[config.mk]
export PLATFORM = ihp-sg13g2
export DESIGN_NAME = spi_ram_ctrl
export DESIGN_NICKNAME = d
export VERILOG_FILES = /design/src/rtl/shared_pkg.sv /design/src/rtl/spi_ram_array.sv /design/src/rtl/spi_ram_ctrl.sv
export SDC_FILE = /design/constraint.sdc
export NUM_CORES = 2
export LEC_CHECK = 0
export BUFFER_PORTS_ARGS = -buffer_cell sg13g2_buf_2
export CAP_MARGIN = 20
export CORE_MARGIN = 20
export CORE_UTILIZATION = 55
export DETAILED_ROUTE_END_ITERATION = 10
export MAX_ROUTING_LAYER = Metal4
export PLACE_DENSITY_LB_ADDON = 0.08
export SLEW_MARGIN = 40
export SYNTH_ARGS = -nofsm -noshare
export SYNTH_HDL_FRONTEND = slang
export SYNTH_HIERARCHICAL = 1
export SYNTH_SLANG_ARGS = --single-unit
[constraint.sdc]
create_clock -name clk -period 5.8 [get_ports clk]
set_clock_uncertainty 0.05 [all_clocks]
set_input_delay 0.29 -clock clk [delete_from_list [all_inputs] [get_ports clk]]
set_output_delay 0.29 -clock clk [all_outputs]
set_load 0.02 [all_outputs]
[src/rtl/shared_pkg.sv]
// Shared command encoding, sub-FSM states and sizing defaults for the SPI RAM controller.
package shared_pkg;

    typedef enum logic [1:0] {
        WR_ADDR = 2'b00,
        WR_DATA = 2'b01,
        RD_ADDR = 2'b10,
        RD_DATA = 2'b11
    } ram_cmd_e;

    typedef enum logic {W_IDLE = 1'b0, W_ARMED = 1'b1} wr_state_e;
    typedef enum logic {R_IDLE = 1'b0, R_ARMED = 1'b1} rd_state_e;

    localparam int MEM_DEPTH_DEF = 256;
    localparam int ADDR_SIZE_DEF = 8;

    // Out-of-range payload addresses fold back into the array rather than erroring.
    function automatic int unsigned wrap_addr(input logic [7:0] payload, input int unsigned depth);
        return int'(payload) % depth;
    endfunction

endpackage

[src/rtl/spi_ram_array.sv]
// Single-port synchronous byte RAM; storage is never reset, only the read register is.
module spi_ram_array #(
    parameter int DEPTH = 256,
    parameter int AW    = 8
) (
    input  logic          clk,
    input  logic          rst_n,
    input  logic          we,
    input  logic          re,
    input  logic [AW-1:0] addr,
    input  logic [7:0]    din,
    output logic [7:0]    dout
);

    logic [7:0] mem [DEPTH];

    always_ff @(posedge clk) begin
        if (we) mem[addr] <= din;
    end

    // dout only moves on a real read so it can serve directly as the held tx byte.
    always_ff @(posedge clk or negedge rst_n) begin
        if (!rst_n)  dout <= '0;
        else if (re) dout <= mem[addr];
    end

endmodule

[src/rtl/spi_ram_ctrl.sv]
// Decodes 10-bit SPI slave words into RAM address/data commands with separate
// write and read pointers; read bytes come back on tx_data one cycle later.
module spi_ram_ctrl
    import shared_pkg::*;
#(
    parameter int MEM_DEPTH = MEM_DEPTH_DEF,
    parameter int ADDR_SIZE = ADDR_SIZE_DEF,
    parameter bit AUTO_INC  = 1'b1
) (
    input  logic       clk,
    input  logic       rst_n,
    input  logic [9:0] rx_data,
    input  logic       rx_valid,
    output logic [7:0] tx_data,
    output logic       tx_valid,
    output logic       cmd_err
);

    ram_cmd_e              cmd;
    wr_state_e             wr_st;
    rd_state_e             rd_st;
    logic [ADDR_SIZE-1:0]  wr_ptr;
    logic [ADDR_SIZE-1:0]  rd_ptr;
    logic [ADDR_SIZE-1:0]  payload_addr;
    logic                  do_wr;
    logic                  do_rd;
    logic                  seq_err;

    assign cmd          = ram_cmd_e'(rx_data[9:8]);
    assign payload_addr = ADDR_SIZE'(wrap_addr(rx_data[7:0], MEM_DEPTH));

    // rst_n gating drops a write whose edge lands while reset is held.
    assign do_wr   = rst_n && rx_valid && (cmd == WR_DATA) && (wr_st == W_ARMED);
    assign do_rd   = rx_valid && (cmd == RD_DATA) && (rd_st == R_ARMED);
    assign seq_err = rx_valid && (((cmd == WR_DATA) && (wr_st == W_IDLE)) ||
                                  ((cmd == RD_DATA) && (rd_st == R_IDLE)));

    function automatic logic [ADDR_SIZE-1:0] next_ptr(input logic [ADDR_SIZE-1:0] p);
        if (!AUTO_INC)                          return p;
        else if (p == ADDR_SIZE'(MEM_DEPTH-1))  return '0;
        else                                    return p + 1'b1;
    endfunction

    always_ff @(posedge clk or negedge rst_n) begin
        if (!rst_n) begin
            wr_st    <= W_IDLE;
            rd_st    <= R_IDLE;
            wr_ptr   <= '0;
            rd_ptr   <= '0;
            tx_valid <= 1'b0;
            cmd_err  <= 1'b0;
        end else begin
            tx_valid <= do_rd;
            cmd_err  <= seq_err;
            if (rx_valid) begin
                case (cmd)
                    WR_ADDR: begin
                        wr_ptr <= payload_addr;
                        wr_st  <= W_ARMED;
                    end
                    WR_DATA: if (wr_st == W_ARMED) wr_ptr <= next_ptr(wr_ptr);
                    RD_ADDR: begin
                        rd_ptr <= payload_addr;
                        rd_st  <= R_ARMED;
                    end
                    RD_DATA: if (rd_st == R_ARMED) rd_ptr <= next_ptr(rd_ptr);
                    default: ;
                endcase
            end
        end
    end

    spi_ram_array #(.DEPTH(MEM_DEPTH), .AW(ADDR_SIZE)) u_ram (
        .clk  (clk),
        .rst_n(rst_n),
        .we   (do_wr),
        .re   (do_rd),
        .addr (do_wr ? wr_ptr : rd_ptr),
        .din  (rx_data[7:0]),
        .dout (tx_data)
    );

endmodule

After elaboration in Yosys (flattened, before gate mapping)

Memories as Yosys holds them, arrays and structs flattened. A register that Yosys moved wholly into a read port is not among the register bits.
Cells that the tools add are included.

Memory bits (read-only): 0
Output and inout port bits: 10
Memory bits (writable): 2048
Memories: 1
Latch bits: 0
Input bits: 13
Word-level logic and storage cells: 44
Register bits after elaboration: 20

$mul: 0
Div/mod/pow operators: 0
Multiplexer cells: 9
Bitwise operators: 2
Shift operators: 0
Eq/ne operators: 7
Add/sub/neg operators: 2
Reductions and logical operators: 17
$lt $le $gt $ge: 0

Memory list:

| memory    | words | bits a word | rd ports | clocked after Yosys merged registers in | wr ports | RTL line            | text |
|---|---|---|---|---|---|---|---|
| u_ram.mem | 256   | 8           | 1        | 1                                       | 1        | spi_ram_array.sv:15 | `logic [7:0] mem [DEPTH];` |

Operators by type and width:

| kind                                                                   | count |
|---|---|
| 8-bit 2-to-1 mux                                                       | 5 |
| 8-bit one-hot mux with 2 select lines                                  | 2 |
| 8-bit by 1-bit adder with 8-bit output (second input constant)         | 2 |
| 8-bit equality test (second input constant)                            | 2 |
| 1-bit logical AND                                                      | 8 |
| 3-bit AND reduction                                                    | 2 |
| 2-bit equality test (second input constant)                            | 2 |
| 2-bit inequality test (second input constant)                          | 2 |
| 2-bit AND reduction                                                    | 2 |
| 2-bit nonzero test                                                     | 2 |
| 2-bit by 1-bit equality test with 1-bit output (second input constant) | 1 |
| 2-bit zero test                                                        | 1 |
| 1-bit 2-to-1 mux                                                       | 2 |
| 1-bit NOT                                                              | 2 |
| 1-bit zero test                                                        | 1 |
| 1-bit logical OR                                                       | 1 |

Logic depth before layout (Yosys ltp)

Depth after elaboration: 5
Depth in mapped cells: 18

Hierarchy

Netlist, hierarchy kept.

Modules (own cells, without submodules):

| module        | area each (um2) | instances | cells an instance |
|---|---|---|---|
| spi_ram_array | 178867.7        | 1         | 6419 |
| spi_ram_ctrl  | 2311.3          | 1         | 146 |

Worst setup path before layout

Ideal clock, no wire load.

Path type: in2reg
Start point: in rx_data[8]
End point: reg u_ram.dout[3] (read register of u_ram.mem)
Data required time: 5619 ps
Path buffers: 5
Setup time: 131 ps
Stages on the path: 15
Setup slack: 3626 ps
Arrival: 1993 ps
Cells stage by stage: nor2b_1 > and4_1 > buf_8 > nand2_1 > o21ai_1 > buf_16 > buf_16 > buf_16 > buf_4 > mux4_1 > nand3_1 > nand3_1 > nor4_2 > and3_1 > a22oi_1

Longest elaborated chain between the ends: 4
Elaborated cells between the ends (all ways): 7
Those cells by class: eq/ne (2); mux (1); reduce/logical (4)

Ends and longest elaborated chain:

| item                                           | RTL line            | text |
|---|---|---|
| start: declaration                             | spi_ram_ctrl.sv:12  | `input logic [9:0] rx_data,` |
| 2-bit by 1-bit equality test with 1-bit output | spi_ram_ctrl.sv:33  | `assign do_wr = rst_n && rx_valid && (cmd == WR_DATA) && (wr_st == W_ARMED);` |
| 1-bit logical AND (2 in a row)                 | spi_ram_ctrl.sv:33  |  |
| named net do_wr                                | spi_ram_ctrl.sv:25  | `logic do_wr;` |
| 8-bit 2-to-1 mux                               | spi_ram_ctrl.sv:78  | `.addr (do_wr ? wr_ptr : rd_ptr),` |
| end: declaration                               | spi_ram_array.sv:12 | `output logic [7:0] dout` |

The timed path passes the listed nets, and every way through them passes these cells.
A chain may end at the register's enable or synchronous reset.

Worst setup path after layout

Start point: in rx_data[9]
End point: reg u_ram.dout[6] (read register of u_ram.mem)

Longest elaborated chain between the ends: 4
Elaborated cells between the ends (all ways): 7
Those cells by class: eq/ne (2); mux (1); reduce/logical (4)

Ends and longest elaborated chain:

| item                                           | RTL line |
|---|---|
| 2-bit by 1-bit equality test with 1-bit output | spi_ram_ctrl.sv:33 |
| 1-bit logical AND (2 in a row)                 | spi_ram_ctrl.sv:33 |
| 8-bit 2-to-1 mux                               | spi_ram_ctrl.sv:78 |

Several ways; a longest one is shown, not always the timed one.

==> flow_metrics.tcl <==
set metrics [dict create \
    die_y_um 614 \
    ir_drop_uv 4860 \
    gr-total-overflow 0 \
    io-pin-count 23 \
    gp_congestion 0.704 \
    die_w_um 614 \
    maxCapViolations 0 \
    htreeDepth 6 \
    p_seq_share_pct 54.4 \
    fin_area_sq_um 205000 \
    crit_path_end_kind "flip-flop" \
    grt_pass1_wl_um 569000 \
    grt_setup_unrepaired "no" \
    cts_tree "built" \
    leakagePower_nw 9050 \
    cts_setup_buffers 0 \
    area_delta_synth_final_pct 13.4 \
    outcome "finished, violations left" \
    netlist_area_sq_um 181000 \
    core_region_area_sq_um 327000 \
    max_freq_mhz 220 \
    ys_warn_count 4 \
    synth_top_area_cell "dfrbpq_1" \
    cts_resized 0 \
    routed_via_density 6.55 \
    drt_iter0_markers 3667 \
    switchingPower_mw 6.29 \
    worstMarginPinSlew_ns 1.45 \
    rows 151 \
    finalPower_mw 36.8 \
    portBuffers 22 \
    slew-limit-headroom_pct 42.2 \
    finalSetupTns_ns 0 \
    drc 0 \
    path_max_fanout 8 \
    numCtsBuffers 341 \
    violations "fanout limit" \
    fill_cells 14600 \
    final_common_cell "mux2_1" \
    initial_utilization_pct 55.3 \
    die_area_sq_um 377000 \
    start_kind "primary input" \
    grt_antenna_before_repair 1 \
    placed_cell_area_sq_um 189000 \
    drv_fanout 3 \
    clk_pin_slew_worst_paths_ns 0.03 \
    period_minus_slack_ns 4.55 \
    worstPathArrival_ns 4.81 \
    ant_nets 0 \
    cts_max_path_buffers 4 \
    final_cell_mix "mux2_1 (2121), dfrbpq_1 (2076), tiehi (2048), buf_1 (654), mux4_1 (506)" \
    swShare_pct 17.1 \
    ys_top_cells_by_area "dfrbpq_1 (56%), mux2_1 (21%), mux4_1 (11%), buf_8 (2.3%), buf_4 (1.6%)" \
    grt_max_degree 17 \
    synth_seq_area_share_pct 56.1 \
    p_comb_share_pct 9.3 \
    synth-seq-cells 2076 \
    totalWireLength_um 406000 \
    hold_viol_final 0 \
    regArea_sq_um 102000 \
    layout-drive-gt1-share_pct 5.11 \
    root_buffer "buf_16" \
    finalSetupViolCount 0 \
    dp_hpwl_um 306000 \
    p_int_mw 30.5 \
    power_frac_clock_pct 36.3 \
    syn-mean-instance-area_sq_um 27.6 \
    synth_cells 6565 \
    whs_ns 0.216 \
    cts_sinks 2076 \
    grt.total_usage_pct 18.6 \
    finalNonFillerCells 8889 \
    pwr_density_cell_nw_per_um2 179 \
    drtPass1Iterations 5 \
    yosysTopAreaCellShare_pct 56.1 \
    hp-class "primary input to flip-flop" \
    dp.cells 8518 \
    taps 0 \
    timing.final.crit_share_pct 78.4 \
    first_global_vias 63000 \
    synth.distinct_cells 39 \
    worstSetupPathType "primary input to flip-flop" \
    required_ns 6.07 \
    clk-insertion-delay-late_ns 0.46 \
    wl_per_cell_um 45.6 \
    vias 58200 \
    drv_slew 0 \
    fin_nets 8885 \
    multi_input_area_sq_um 67300 \
]
## path summary, 6_finish.rpt
| kind | slack, ns | end | cells after the start | from |
|---|---|---|---|---|
| setup / recovery | 1.25 | u_ram/dout[6]$_DFFE_PN0P_ | 17 | rx_data[9] |
| hold / removal | 0.22 | u_ram/mem[31][2]$_DFFE_PP_ | 2 | rx_data[2] |
| setup reg to reg | 1.60 | u_ram/dout[6]$_DFFE_PN0P_ | 14 | wr_st$_DFFE_PN0P_ |
| hold reg to reg | 0.26 | u_ram/mem[141][4]$_DFFE_PP_ | 1 | u_ram/mem[141][4]$_DFFE_PP_ |
| max in group asynchronous | 4.97 | u_ram/dout[7]$_DFFE_PN0P_ | 3 | rst_n |
| min in group asynchronous | 0.23 | wr_ptr[1]$_DFFE_PN0P_ | 2 | rst_n |
## critical path, stage by stage
cell	delay, ns
dlygate4sd3_1	0.36
buf_2	0.11
nor2b_1	0.17
and4_1	0.33
buf_1	0.23
mux2_1	0.32
buf_1	0.24
nor2b_1	0.66
and2_1	0.44
buf_1	0.42
buf_1	0.33
a22oi_1	0.24
nand3_1	0.21
a221oi_1	0.12
a21oi_1	0.16
nor4_2	0.08
a22oi_1	0.09
## layer usage
metal | global-route usage (%) | routed length (um) | vias up
Metal1 | - | - | 28700
Metal2 | 30.9 | 197000 | 28000
Metal3 | 23.0 | 190000 | 1554
Metal4 | 0.721 | 18200 | 0
Metal5 | - | 0 | -
## through the flow
| stage | util (%) | setup WS [ns] |
|---|---|---|
| floorplan | - | 3.63 |
| global route | 62.8 | 1.34 |
| finish | 62.8 | 1.25 |
| CTS | 62.8 | 1.68 |
| global placement | 57.8 | 1.46 |
| detailed placement | 57.8 | 1.46 |
## what timing repair did
item	4_1_cts	5_1_grt
endpoints found under the setup margin	0	0
hold buffers	11	0
endpoints found under the hold margin	28	0
## logic make-up (layout without fill, tap and decap cells)
group           count (synthesis)  in the layout  share of synthesized area, %
mux                          2627           2627                          31.9
compound gates                313            313                          1.81
flops                        2076           2076                          56.1
simple gates                  726            726                          3.47
buf+inv                       822           1093                          6.70
other cells                     1           2054                       0.00401
## state kept, by name, summed over array words and instances, names as in the netlist
register and count:
cmd_err 1, wr_st 1, rd_st 1, u_ram/dout 8
wr_ptr 8, tx_valid 1, rd_ptr 8, u_ram/mem 2048
## cell type report
class,instances,share of cell area (%)
Sequential cell,2076,49.5
Inverter,24,0.0724
Antenna cell,6,0.0159
Timing Repair Buffer,715,2.63
Clock inverter,1,0.00530
Multi-Input combinational cell,3666,32.8
Clock buffer,353,7.79
Tie cell,2048,7.23
## cell usage after synthesis, drive strengths merged
master / n
mux2: 2121
dfrbpq: 2076
buf: 798
mux4: 506
nor2: 243
nand2: 171
a22oi: 135
nand3: 92
nand2b: 87
o21ai: 85
a21oi: 56
a221oi: 25
and2: 25
inv: 24
nand4: 23
nor3: 21
and4: 14
nor2b: 14
a21o: 12
nor4: 12
and3: 11
or2: 9
nand3b: 2
or3: 1
or4: 1
tiehi: 1
## power by group through the flow
stage / clock network, mW / registers (mW) / logic [mW]
3_3_place_gp: 0 / 20.1 / 3.37
3_5_place_dp: 0 / 20.2 / 3.38
5_1_grt: 13.9 / 20.0 / 3.60
4_1_cts: 13.4 / 20.0 / 3.39
6_report: 13.4 / 20.0 / 3.44
2_1_floorplan: 0 / 20.1 / 2.95
Note: power is estimated with default switching activity, not from simulation.
